[src/rtl/trax_turn_sequencer.sv]
// Turn sequencer for the Trax move pipeline: walks one opponent move and one
// own move through update, auto-complete, copy, shift and choose phases.
module trax_turn_sequencer #(
  parameter int TIMEOUT     = 4095,
  parameter int AC_MAX_ITER = 8
) (
  input  logic        clk,
  input  logic        reset,
  input  logic        end_receive,
  input  logic        color,
  input  logic [21:0] move_rx,
  output logic [21:0] move_cur,
  output logic [21:0] move_tx,
  output logic        start_transmit,
  output logic        upd_start,
  input  logic        upd_done,
  output logic        ac_start,
  input  logic        ac_done,
  output logic        copy_start,
  input  logic        copy_done,
  output logic        shd_start,
  input  logic        shd_done,
  output logic        shr_start,
  input  logic        shr_done,
  output logic        choose_start,
  input  logic        choose_done,
  input  logic        ac_changed,
  input  logic        need_shd,
  input  logic        need_shr,
  input  logic [21:0] chosen_move,
  output logic        busy,
  output logic [3:0]  phase,
  output logic [15:0] round,
  output logic        error,
  output logic        overrun
);

  localparam int TW  = $clog2(TIMEOUT + 1);
  localparam int ACW = $clog2(AC_MAX_ITER + 1);
  localparam logic [TW-1:0]  TMO_LIM = TW'(TIMEOUT - 1);
  localparam logic [ACW-1:0] AC_LIM  = ACW'(AC_MAX_ITER);
  localparam logic [21:0]    WHITE_OPEN = 22'h100000;

  typedef enum logic [3:0] {
    S_IDLE = 4'd0, S_UPD = 4'd1, S_AC = 4'd2, S_COPY = 4'd3, S_SHD = 4'd4,
    S_SHR = 4'd5, S_CHOOSE = 4'd6, S_TX = 4'd7, S_ERR = 4'd15
  } state_t;

  state_t          state, state_d, post_copy;
  logic            enter, first_cyc, done_in, done_ok, wait_st, rise;
  logic            er_q, color_seen, pass, shr_pend;
  logic [TW-1:0]   tmo_cnt;
  logic [ACW-1:0]  ac_cnt;

  assign rise = end_receive & ~er_q;

  // done is ignored in the start cycle; only the owning phase listens
  always_comb begin
    done_in = 1'b0;
    case (state)
      S_UPD:    done_in = upd_done;
      S_AC:     done_in = ac_done;
      S_COPY:   done_in = copy_done;
      S_SHD:    done_in = shd_done;
      S_SHR:    done_in = shr_done;
      S_CHOOSE: done_in = choose_done;
      default:  done_in = 1'b0;
    endcase
    done_ok   = done_in & ~first_cyc;
    wait_st   = state inside {S_UPD, S_AC, S_COPY, S_SHD, S_SHR, S_CHOOSE};
    post_copy = pass ? S_TX : S_CHOOSE;
  end

  always_ff @(posedge clk or negedge reset) begin
    if (!reset) state <= S_IDLE;
    else        state <= state_d;
  end

  always_comb begin
    state_d = state;
    enter   = 1'b0;
    case (state)
      S_IDLE: if (rise) begin state_d = S_UPD; enter = 1'b1; end
      S_UPD:  if (done_ok) begin state_d = S_AC; enter = 1'b1; end
      S_AC: if (done_ok) begin
        state_d = (ac_changed && ac_cnt < AC_LIM) ? S_AC : S_COPY;
        enter   = 1'b1;
      end
      S_COPY: if (done_ok) begin
        state_d = need_shd ? S_SHD : (need_shr ? S_SHR : post_copy);
        enter   = 1'b1;
      end
      S_SHD:    if (done_ok) begin state_d = shr_pend ? S_SHR : post_copy; enter = 1'b1; end
      S_SHR:    if (done_ok) begin state_d = post_copy; enter = 1'b1; end
      S_CHOOSE: if (done_ok) begin state_d = S_UPD; enter = 1'b1; end
      S_TX:     state_d = S_IDLE;
      default:  state_d = S_ERR;
    endcase
    if (wait_st && !done_ok && tmo_cnt == TMO_LIM) begin
      state_d = S_ERR;
      enter   = 1'b0;
    end
  end

  always_comb begin
    busy  = (state != S_IDLE);
    phase = state;
    error = (state == S_ERR);
  end

  // start pulses are registered so they land in the first cycle of the new state
  always_ff @(posedge clk or negedge reset) begin
    if (!reset) begin
      upd_start      <= 1'b0;
      ac_start       <= 1'b0;
      copy_start     <= 1'b0;
      shd_start      <= 1'b0;
      shr_start      <= 1'b0;
      choose_start   <= 1'b0;
      start_transmit <= 1'b0;
      first_cyc      <= 1'b0;
    end else begin
      upd_start      <= enter && state_d == S_UPD;
      ac_start       <= enter && state_d == S_AC;
      copy_start     <= enter && state_d == S_COPY;
      shd_start      <= enter && state_d == S_SHD;
      shr_start      <= enter && state_d == S_SHR;
      choose_start   <= enter && state_d == S_CHOOSE;
      start_transmit <= enter && state_d == S_TX;
      first_cyc      <= enter;
    end
  end

  always_ff @(posedge clk or negedge reset) begin
    if (!reset) begin
      er_q       <= 1'b0;
      color_seen <= 1'b0;
      pass       <= 1'b0;
      shr_pend   <= 1'b0;
      move_cur   <= '0;
      move_tx    <= '0;
      round      <= '0;
      overrun    <= 1'b0;
      ac_cnt     <= '0;
      tmo_cnt    <= '0;
    end else begin
      er_q <= end_receive;
      if (state == S_IDLE && rise) begin
        color_seen <= 1'b1;
        // white opens the game: skip the opponent half and play the opening tile
        if (!color_seen && !color) begin
          move_cur <= WHITE_OPEN;
          move_tx  <= WHITE_OPEN;
          pass     <= 1'b1;
        end else begin
          move_cur <= move_rx;
          pass     <= 1'b0;
        end
      end
      if (rise && state != S_IDLE && state != S_ERR) overrun <= 1'b1;
      if (state == S_COPY && done_ok) shr_pend <= need_shr;
      if (state == S_CHOOSE && done_ok) begin
        move_cur <= chosen_move;
        move_tx  <= chosen_move;
        pass     <= 1'b1;
      end
      if (state == S_TX && round != 16'hFFFF) round <= round + 16'd1;
      if (enter && state_d == S_AC)
        ac_cnt <= (state == S_AC) ? ac_cnt + ACW'(1) : ACW'(1);
      if (enter || state_d != state) tmo_cnt <= '0;
      else if (wait_st)              tmo_cnt <= tmo_cnt + TW'(1);
    end
  end

endmodule

[config.mk]
export PLATFORM = ihp-sg13g2
export DESIGN_NAME = trax_turn_sequencer
export DESIGN_NICKNAME = d
export VERILOG_FILES = /design/src/rtl/trax_turn_sequencer.sv
export SDC_FILE = /design/constraint.sdc
export NUM_CORES = 1
export LEC_CHECK = 0
export ABC_AREA = 1
export BUFFER_PORTS_ARGS = -buffer_cell sg13g2_buf_4
export CORE_UTILIZATION = 35
export DETAILED_ROUTE_END_ITERATION = 6
export HOLD_SLACK_MARGIN = 0.15
export PLACE_DENSITY_LB_ADDON = 0.25
export SLEW_MARGIN = 25
export SYNTH_ARGS = -nofsm -noshare
export SYNTH_HDL_FRONTEND = slang
export SYNTH_SLANG_ARGS = --single-unit
[constraint.sdc]
create_clock -name clk -period 1.9 [get_ports clk]
set_input_delay 0.095 -clock clk [delete_from_list [all_inputs] [get_ports clk]]
set_output_delay 0.095 -clock clk [all_outputs]
set_load 0.01 [all_outputs]
Yosys cells after proc, flatten, opt, wreduce, memory -nomap -nowiden
Index checks and enable logic that the tools add are counted.

word-level totals
  register bits = 93
  bits in latches = 0
  memory bits (writable) = 0
  bits in read-only memories = 0
  bits of input ports = 57
  output and inout bits = 74
  logic and storage cells = 106
  memories kept = 0

operators by class
  $add $sub $neg = 3
  multipliers = 0
  div/mod/pow operators = 0
  magnitude comparators = 1
  equal/unequal tests = 19
  shifts and indexed selects = 0
  mux-type cells = 31
  bitwise operators = 4
  reductions and logical operators = 29

operators by type and width
  cell                                                                   count
  22-bit two-way mux                                                     6
  4-bit two-way mux                                                      9
  4-bit by 3-bit equality test with 1-bit output, second input constant  8
  4-bit one-hot mux with 8 select lines                                  1
  12-bit two-way mux                                                     2
  1-bit logical AND                                                      17
  16-bit by 1-bit adder with 16-bit output, second input constant        1
  4-bit by 2-bit equality test with 1-bit output, second input constant  4
  16-bit inequality test, second input constant                          1
  12-bit by 1-bit adder with 12-bit output, second input constant        1
  12-bit equality test, second input constant                            1
  4-bit by 1-bit equality test with 1-bit output, second input constant  2
  1-bit two-way mux                                                      8
  2-bit two-way mux                                                      3
  1-bit one-hot mux with 6 select lines                                  1
  2-bit nonzero test                                                     3
  6-bit nonzero test                                                     1
  6-bit OR reduction                                                     1
  4-bit by 1-bit adder with 4-bit output, second input constant          1
  4-bit equality test, second input constant                             1
  4-bit logical NOT                                                      1
  4-bit < comparator, second input constant                              1
  4-bit inequality test                                                  1
  4-bit inequality test, second input constant                           1
  7 further kinds                                                        11

Longest topological paths before layout
Gate-level depths: netlist of the first run.

  word-level depth = 10
  gate-level depth with buffers = 18

Worst setup path after synthesis of the first run
Ideal clock, no wire load.

  path type = register -> register
  start point = reg round[0]
  end point = reg round[9]
  setup time = 0.127 ns
  arrival time = 1.473 ns
  data required time = 1.773 ns
  path slack = 0.300 ns
  cell stages (with the launch flop) = 15
  cells stage by stage = dfrbpq_1 nand3_1 nor2b_2 nand2_2 nor2_2 nand2_2 nor3_2 nand4_1 nor3_2 nand2_2 nand2_2 buf_8 buf_16 nand2_1 o21ai_1

on the way
  cells in the longest elaborated chain, start to end = 2

RTL lines
  item                                                                                              RTL line  text
  start: declaration                                                                                33        output logic [15:0] round,
  start signal: assignment                                                                          167       if (state == S_TX && round != 16'hFFFF) round <= round + 16'd1;
  parallel branches: the longest is 2 deep, another holds 16-bit by 1-bit adder with 16-bit output  --

Several ways; the timed one is not identified.
A chain may end at the register's enable or synchronous reset.

Final worst setup path of the first run
  start point = reg round[1]
  end point = reg round[9]

Same word-level chain as after synthesis.

==> out/summary.txt, run 1 <==
GR Util Metal4 = 0.0628%
post-route setup slack = 0.162 ns
hold crit path type = input pin to register
warnings from Yosys = 1
CTS tree = done
Die Span X = 188 um
peak fanout along the critical path = 8
mux cell area share after synthesis = 0%
Pwr Total = 4590 uW
routability congestion estimate = 0.571
Setup CP Type = register to register
gr usage total = 7.38%
share of cells above drive strength 1 = 25.6%
startpoint types = register
maxcap violations = 0
H-tree Lvls = 4
root buffer cell = buf_8
CTS Buffer Depth = 2
Sink Count = 93
post-synthesis cell type count = 29
hold endpoint = shr_pend
Syn-to-layout area delta = 44.9%
Mean Syn Cell Area = 16.2 sq um
grt Metal2 use = 18.9%
vias in the first global route = 4227
WL final = 18900 um
first-pass GRT wire length = 29400 um
Seq/Total Area, Yosys = 55.7%
gr ovfl total = 0
flop-to-flop setup slack = 0.16 ns
number of routed nets with antenna violations = 0
core area = 0.0230 sq mm
total negative slack = 0 ns
Die Ht = 188 um
largest net degree at the start of global routing = 17
Hold Path Cell Cnt = 7
Initial Utilization = 35.6%
Worst-path clk slew = 0.03 ns
Setup Skew = 0.00928 ns
DP Wirelength = 14500 um
Compound-Gate Fraction of Synth Area = 11.3%
post-synthesis cell count = 504
FF-to-FF End = round[9]
worst reg2reg path startpoint = round[1]
WP data arrival = 1.91 ns
Clk Latency, worst-skew pair = 0.30 ns
ant diodes = 0
Final min period = 1.74 ns
Cell Pwr Density = 387 mW/mm^2
failing checks = fanout limit
status = finished, violations left
Vias = 4144
Final period util = 91.5%
mapped cell area = 0.00818 sq mm
endpoints failing setup = 0
FMAX = 575 MHz
#FFs+latches synth = 93
syn nets = 561
Reg2Reg Depth = 14
HP Start = shr_done
Worst Path Required = 2.07 ns
Starting DRT DRC Count = 223
Die ar. = 0.0353 sq mm
CP Capture Type = register
maximum VDD drop = 9.92 mV
gr busiest metal = Metal2
leak pwr = 0.794 uW
DP Worst Slack = 0.0280 ns
simple-gate portion of the synthesized area = 21.1%
Relative slew margins = 90.3%
main combinational cell family by area after synthesis = simple AND/OR/NAND/NOR gates
via/cell ratio = 5.58
max-fanout violation count = 1
XOR/XNOR Fraction of Synth Area = 3.90%
nets = 799
number of remaining DRC errors = 0
Hold Slack = 0.277 ns
tap cells = 0
Metal3 usage = 11.4%
num rows = 40
# IOs = 131
# fillers = 1297
total CTS buffers = 17
Slew Viols, Final = 0
measured slew at the worst slew-check pin = 0.242 ns
first drt pass iteration count = 4
routed len/inst = 25.5 um
initial antenna violation count = 0
I/O Buffers = 130
Hold Violations, Final = 0
worst max path at each step:
stage	slack [ns]	from	to	cells past startpoint
floorplan	0.30	round[0]	round[9]	14
global placement	0.13	round[0]	round[5]	13
detailed placement	0.03	round[0]	round[9]	13
CTS	0.02	round[0]	round[9]	13
global route	-0.04	round[0]	round[9]	14
finish	0.16	round[1]	round[9]	14
cell usage in the layout, fill, tap and decap left out:
| master | instances |
|---|---|
| a21oi_1 | 6 |
| a221oi_1 | 1 |
| a22oi_1 | 23 |
| buf_1 | 49 |
| buf_16 | 16 |
| buf_2 | 8 |
| buf_4 | 130 |
| buf_8 | 3 |
| dfrbpq_1 | 92 |
| dfrbpq_2 | 1 |
| dlygate4sd3_1 | 48 |
| inv_1 | 67 |
| inv_2 | 5 |
| inv_4 | 2 |
| nand2_1 | 100 |
| nand2_2 | 10 |
| nand2b_1 | 3 |
| nand3_1 | 24 |
| nand3b_1 | 3 |
| nand4_1 | 6 |
| nor2_1 | 19 |
| nor2_2 | 6 |
| nor2b_1 | 17 |
| nor2b_2 | 5 |
| nor3_1 | 5 |
| nor3_2 | 3 |
| nor4_1 | 1 |
| nor4_2 | 1 |
| o21ai_1 | 67 |
| xnor2_1 | 15 |
| xor2_1 | 7 |
cell families after synthesis:
logic type / Yosys count
xor+xnor: 22
simple gates: 203
flops: 93
compound gates: 97
buf+inv: 89
layer usage:
layer   wire (um)  share of wire [%]  vias to the layer above
Metal1          -                  -                     2176
Metal2      10500                 55                     1868
Metal3       7950                 42                       98
Metal4        470                2.5                        2
Metal5         11              0.058                        -
worst max-delay path, stage by stage (launching register included):
cell and delay [ns]:
dfrbpq_1 0.23, nand3_1 0.14, nor2b_2 0.09, nand2_2 0.07
nor2_2 0.08, nand2_2 0.09, nor3_2 0.14, nand4_1 0.11
buf_2 0.11, nor3_2 0.13, nand2_2 0.07, nand2_2 0.08
buf_2 0.13, nand2_1 0.07, o21ai_1 0.05
area by class of cell:
cell class,count,area (sq um),share of cell area [%]
repair buffers,237,3150,26.5
flip-flops and latches,93,4560,38.5
inverters,71,406,3.43
clock inverters,3,16.3,0.138
clock buffers,17,749,6.32
multi-input cells,322,2980,25.1
where the power goes:
group          switching [uW]  internal (uW)
sequential              0.299           2560
clock                     589           1260
combinational            61.7            117
total                     651           3940
registers in the layout, summed over array words and instances (netlist names), 4 cells and up:
signal / cells
move_tx: 22
ac_cnt: 4
phase: 4
tmo_cnt: 12
move_cur: 22
round: 16
through the flow:
step                utilization [%]  area [sq um]  std cells
CTS                            51.1         11800        731
global route                   51.5         11900        743
floorplan                         -          8180        504
global placement               44.4         10200        663
finish                         51.5         11900        743
detailed placement             44.4         10200        663
synthesized netlist by cell type:
cell type	instances	area (sq um)
buf_16	1	45.4
nand4_1	6	65.3
nor3_1	5	45.4
buf_8	4	94.3
a221oi_1	1	14.5
nor2b_2	4	50.8
buf_4	1	14.5
nor2b_1	18	163
nor4_2	1	21.8
nand2_1	100	726
a22oi_1	23	250
dfrbpq_1	93	4560
nor3_2	3	49.0
nor2_2	6	65.3
nor2_1	19	138
nand3_1	24	218
nand3b_1	3	38.1
buf_2	2	18.1
o21ai_1	67	608
xor2_1	7	102
inv_2	5	36.3
buf_1	10	72.6
xnor2_1	15	218
a21oi_1	6	54.4
inv_4	2	21.8
nand2_2	10	109
inv_1	64	348
nand2b_1	3	27.2
nor4_1	1	10.9
repair_timing:
action,CTS,global route
hold endpoints to repair,51,0
hold buffers,48,0
endpoints found under the setup margin,0,30
resized for setup,0,5
setup buffers,0,12
Power figures use the tool's default switching activity.
==> inputs of run 2 (changes only) <==
--- a/config.mk
+++ b/config.mk
@@ -9,4 +9,5 @@
 export BUFFER_PORTS_ARGS = -buffer_cell sg13g2_buf_4
 export CORE_UTILIZATION = 35
+export CTS_BUF_LIST = sg13g2_buf_8
 export DETAILED_ROUTE_END_ITERATION = 6
 export HOLD_SLACK_MARGIN = 0.15
==> constraint.sdc (replaced) <==
create_clock -name clk -period 1.9 [get_ports clk]
set_input_delay 0.095 -clock clk [delete_from_list [all_inputs] [get_ports clk]]
set_output_delay 0.095 -clock clk [all_outputs]
set_load 0.02 [all_outputs]
==> run 2 against run 1 <==
  * The flow still finishes with violations (fanout limit)
  * Register-to-register slack worse by 0.02 ns
  * Wire length decreased by 0.15%
  * Worst setup slack got worse by 0.016 ns
  * Final area shrank 3.2%
  * Critical endpoint is now round[2]
==> out/summary.txt, run 2 (synthesized netlist as in run 1, its figures left out) <==
Vias = 4133 (-0.27%)
I/O Buffers = 130 (unchanged)
startpoint types = register
peak fanout along the critical path = 8 (unchanged)
final instance count without filler cells = 740 (-0.40%)
number of remaining DRC errors = 0 (unchanged)
Sink Count = 93 (unchanged)
via/cell ratio = 5.59 (+0.14%)
total negative slack = 0 ns (unchanged)
max-fanout violation count = 1 (unchanged)
initial antenna violation count = 0 (unchanged)
commonest cells after routing, fill and taps aside = buf_4, nand2_1, dfrbpq_1, inv_1, o21ai_1
total CTS buffers = 17 (unchanged)
Syn-to-layout area delta = 40.2%
WL final = 18900 um (-0.15%)
Final min period = 1.75 ns (+0.0165 ns)
gr usage total = 7.35% (-0.027 points)
tap cells = 0 (unchanged)
maxcap violations = 0 (unchanged)
leak pwr = 0.805 uW (+1.4%)
number of routed nets with antenna violations = 0 (unchanged)
Worst Path Required = 2.00 ns (-0.07 ns)
Hold Violations, Final = 0 (unchanged)
Die Ht = 188 um (unchanged)
Initial Utilization = 35.6% (unchanged)
maximum VDD drop = 13.9 mV (+40%)
DP Wirelength = 14500 um (unchanged)
Final period util = 92.4% (+0.87 points)
Worst-path clk slew = 0.03 ns (about the same)
measured slew at the worst slew-check pin = 0.243 ns (+0.000566 ns)
commonest non-fill, non-tap cell in the layout = buf_4
largest net degree at the start of global routing = 17 (unchanged)
Die Span X = 188 um (unchanged)
# IOs = 131 (unchanged)
Clk Latency, worst-skew pair = 0.23 ns (-0.07 ns)
Starting DRT DRC Count = 236 (+5.8%)
Slew Viols, Final = 0 (unchanged)
WP data arrival = 1.86 ns (-0.05 ns)
Hold Slack = 0.216 ns (-0.0606 ns)
placed instance count = 663 (unchanged)
Setup Skew = 0.00403 ns (-0.00525 ns)
Cell Pwr Density = 337 mW/mm^2 (-13%)
FMAX = 570 MHz (-0.94%)
CP Capture Type = register
failing checks = fanout limit
first drt pass iteration count = 4 (unchanged)
CTS tree = done
routed len/inst = 25.6 um (+0.25%)
endpoints failing setup = 0 (unchanged)
ant diodes = 0 (unchanged)
root buffer cell = buf_8
status = finished, violations left
CTS Buffer Depth = 2 (unchanged)
nets = 796 (-0.38%)
H-tree Lvls = 4 (unchanged)
hold crit path type = input pin to register
Relative slew margins = 90.3% (about the same)
first-pass GRT wire length = 29300 um (-0.24%)
Setup CP Type = register to register
num rows = 40 (unchanged)
Die ar. = 0.0353 sq mm (unchanged)
vias in the first global route = 4223 (-0.095%)
routability congestion estimate = 0.571 (unchanged)
largest registers = move_cur (22), move_tx (22), round (16)
core area = 0.0230 sq mm (unchanged)
share of cells above drive strength 1 = 25.9% (+0.37 points)
gr ovfl total = 0 (unchanged)
Pwr Total = 3870 uW (-16%)
[run 2: cell count changes in the layout (fill, tap and decap cells not counted), sizes merged]
cell / delta
buf: -1
dlygate4sd3: -2
[run 2: area by class of cell]
class	instances	area, sq um
clock inverter	3	16.3
fill	1329	11500
multi-input combinational	322	2980
timing repair buffer	234	3110
clock buffer	17	401
sequential	93	4560
inverter	71	406
[run 2: path summary, 6_finish.rpt]
check | start | endpoint | slack (ns) | cells past startpoint
setup / recovery | round[0] | round[2] | 0.15 | 14
hold / removal | ac_changed | copy_start | 0.22 | 5
setup reg to reg | round[0] | round[2] | 0.15 | 14
hold reg to reg | overrun | overrun | 0.29 | 2
max in group asynchronous | reset | round[7] | 1.29 | 3
min in group asynchronous | reset | round[15] | 0.23 | 2
[run 2: critical path: stages, from the launching register on]
cell and delay (ns):
dfrbpq_1 0.24, nand3_1 0.14, nor2b_2 0.09, nand2_2 0.07, nor2_2 0.08, nand2_2 0.09, nor3_2 0.14, nand4_1 0.12
buf_2 0.11, nor3_2 0.13, nand2_2 0.07, nand2_2 0.08, buf_2 0.14, nand2_1 0.07, o21ai_1 0.04
[run 2: through the flow]
| stage | worst slack, ns | cell area [sq um] | utilization (%) |
|---|---|---|---|
| floorplan | 0.253 | 8180 | - |
| global placement | 0.133 | 10200 | 44.4 |
| detailed placement | 0.0280 | 10200 | 44.4 |
| CTS | 0.0195 | 11400 | 49.4 |
| global route | -0.0461 | 11500 | 49.9 |
| finish | 0.145 | 11500 | 49.9 |
[run 2: power by group]
| part | internal (uW) | switching (uW) | total, uW |
|---|---|---|---|
| clock | 656 | 481 | 1140 |
| sequential | 2550 | 0.307 | 2560 |
| combinational | 114 | 61.4 | 176 |
[run 2: per-layer routing]
layer   vias to the layer above  wire length, um  track usage, %
Metal1                     2172                -               -
Metal2                     1859            10400            18.9
Metal3                      102             7900            11.2
Metal4                        0              606           0.163
Metal5                        -                0               0
[run 2: what timing repair did]
action	CTS	global route
endpoints found under the setup margin	0	31
setup buffers	0	11
gates resized for setup	0	6
hold endpoints to repair	48	0
hold buffers	46	0
==> inputs of run 3 (changes only) <==
Settings changed: CORE_ASPECT_RATIO set to 0.75.
==> run 3 against run 2 <==
  * The flow still finishes with violations (fanout limit)
  * Register-to-register slack hardly changed
  * Clock skew hardly changed
  * Global-route usage is 0.12 points lower
  * Sequential power hardly changed
  * Combinational power hardly changed
  * Clock power hardly changed
  * Maximum frequency hardly changed
  * Critical endpoint is now move_cur[18]
  * Largest cell class unchanged
==> out/summary.txt, run 3 (synthesized netlist as in run 1, its figures left out) <==
status = finished, violations left
failing checks = fanout limit
gr usage total = 7.23% (-0.12 points)
CP Capture Type = register
worst reg2reg path startpoint = phase[1]
Initial Utilization = 36.1% (+0.58 points)
Metal3 Wirelength = 8700 um (+10%)
maximum VDD drop = 6.77 mV (-51%)
length of routed Metal4 wiring = 237 um (-61%)
Starting DRT DRC Count = 162 (-31%)
FMAX = 570 MHz (about the same)
vias in the first global route = 4343 (+2.8%)
gr ovfl total = 0 (unchanged)
first drt pass iteration count = 4 (unchanged)
commonest non-fill, non-tap cell in the layout = buf_4
CTS Buffer Depth = 2 (unchanged)
Die Ht = 167 um (-11%)
total CTS buffers = 17 (unchanged)
startpoint types = register
DP Wirelength = 14100 um (-2.6%)
WL final = 18600 um (-1.8%)
root buffer cell = buf_8
CTS tree = done
Syn-to-layout area delta = 40.3% (about the same)
max-fanout violation count = 1 (unchanged)
HP Start = ac_changed
Sink Count = 93 (unchanged)
tap cells = 0 (unchanged)
endpoints failing setup = 0 (unchanged)
via/cell ratio = 5.48 (-1.9%)
Hold Violations, Final = 0 (unchanged)
number of remaining DRC errors = 0 (unchanged)
Die ar. = 0.0354 sq mm (+0.32%)
initial antenna violation count = 0 (unchanged)
measured slew at the worst slew-check pin = 0.285 ns (+0.0425 ns)
peak fanout along the critical path = 8 (unchanged)
H-tree Lvls = 4 (unchanged)
Final min period = 1.75 ns (-0.00111 ns)
leak pwr = 0.785 uW (-2.5%)
Worst-path clk slew = 0.03 ns (about the same)
first-pass GRT wire length = 29200 um (-0.61%)
Vias = 4049 (-2.0%)
commonest cells after routing, fill and taps aside = buf_4, nand2_1, dfrbpq_1, o21ai_1, inv_1
origin of the worst setup path = phase[1]
ant diodes = 0 (unchanged)
largest registers = move_cur (22), move_tx (22), round (16)
wire length on Metal2 = 9630 um (-7.4%)
number of routed nets with antenna violations = 0 (unchanged)
Worst Path Required = 2.00 ns (about the same)
Cell Pwr Density = 338 mW/mm^2 (+0.11%)
# IOs = 131 (unchanged)
hold crit path type = input pin to register
maxcap violations = 0 (unchanged)
Die Span X = 212 um (+13%)
largest net degree at the start of global routing = 17 (unchanged)
WP data arrival = 1.85 ns (about the same)
routability congestion estimate = 0.580 (+1.6%)
share of cells above drive strength 1 = 26.1% (+0.17 points)
Slew Viols, Final = 0 (unchanged)
Relative slew margins = 88.6% (-1.7 points)
Clk Latency, worst-skew pair = 0.23 ns (about the same)
Setup CP Type = register to register
num rows = 34 (-15%)
Hold Slack = 0.202 ns (-0.0137 ns)
final core occ = 50.7% (+0.85 points)
routed len/inst = 25.1 um (-1.7%)
I/O Buffers = 130 (unchanged)
Final period util = 92.3% (about the same)
nets = 795 (-0.13%)
Setup Skew = 0.00390 ns (-0.000135 ns)
core area = 0.0226 sq mm (-1.6%)
## run 3: cell count changes in the layout (fill, tap and decap cells not counted), moves of 2 or more
cell / change
buf_2: -4
nand2_1: -2
buf_4: +3
nand2_2: +2
## run 3: layer usage
layer / GRT usage, % / up-vias / part of all wire (%)
Metal1: - / 2165 / -
Metal2: 17.3 / 1825 / 52
Metal3: 12.1 / 59 / 47
Metal4: 0 / 0 / 1.3
Metal5: 0 / - / 0
## run 3: final timing paths
| path | endpoint | slack (ns) | cells past startpoint |
|---|---|---|---|
| min in group asynchronous | move_cur[13] | 0.46 | 2 |
| hold reg to reg | move_cur[7] | 0.29 | 2 |
| setup reg to reg | move_cur[18] | 0.15 | 12 |
| setup / recovery | move_cur[18] | 0.15 | 12 |
| max in group asynchronous | round[2] | 0.91 | 4 |
| hold / removal | copy_start | 0.20 | 5 |
## run 3: area by class of cell
| type | instances | area (sq um) |
|---|---|---|
| inverters | 71 | 408 |
| multi-input cells | 322 | 2990 |
| repair buffers | 233 | 3110 |
| clock inverters | 3 | 16.3 |
| fillers | 1292 | 11200 |
| clock buffers | 17 | 401 |
| flip-flops and latches | 93 | 4560 |
## run 3: through the flow
step	power [uW]	cells	worst slack, ns	TNS [ns]	area, sq um
CTS	3900	728	0.0236	0	11400
floorplan	2590	504	0.253	0	8180
finish	3880	739	0.146	0	11500
global placement	2690	661	0.0893	0	10200
global route	3980	739	-0.0205	-0.0933	11500
detailed placement	2690	661	0.0272	0	10200
## run 3: critical path, stage by stage (launching register included)
cell and delay (ns):
dfrbpq_1 0.28, nor2_2 0.11, nand3_1 0.06, nand2_1 0.05
nor2_1 0.08, nand2_2 0.12, nand3_1 0.11, inv_2 0.10
a21oi_1 0.11, buf_2 0.17, buf_1 0.19, a22oi_1 0.12
o21ai_1 0.11
## run 3: power by group
part / internal [uW] / switching (uW)
Sequential: 2550 / 0.156
Combinational: 116 / 61.0
Clock: 656 / 488
Total: 3330 / 549
## run 3: timing repair
action | in CTS | in global routing
hold buffers | 47 | 0
endpoints found under the setup margin | 0 | 60
setup buffers | 0 | 11
hold endpoints to repair | 49 | 0
gates resized for setup | 0 | 11
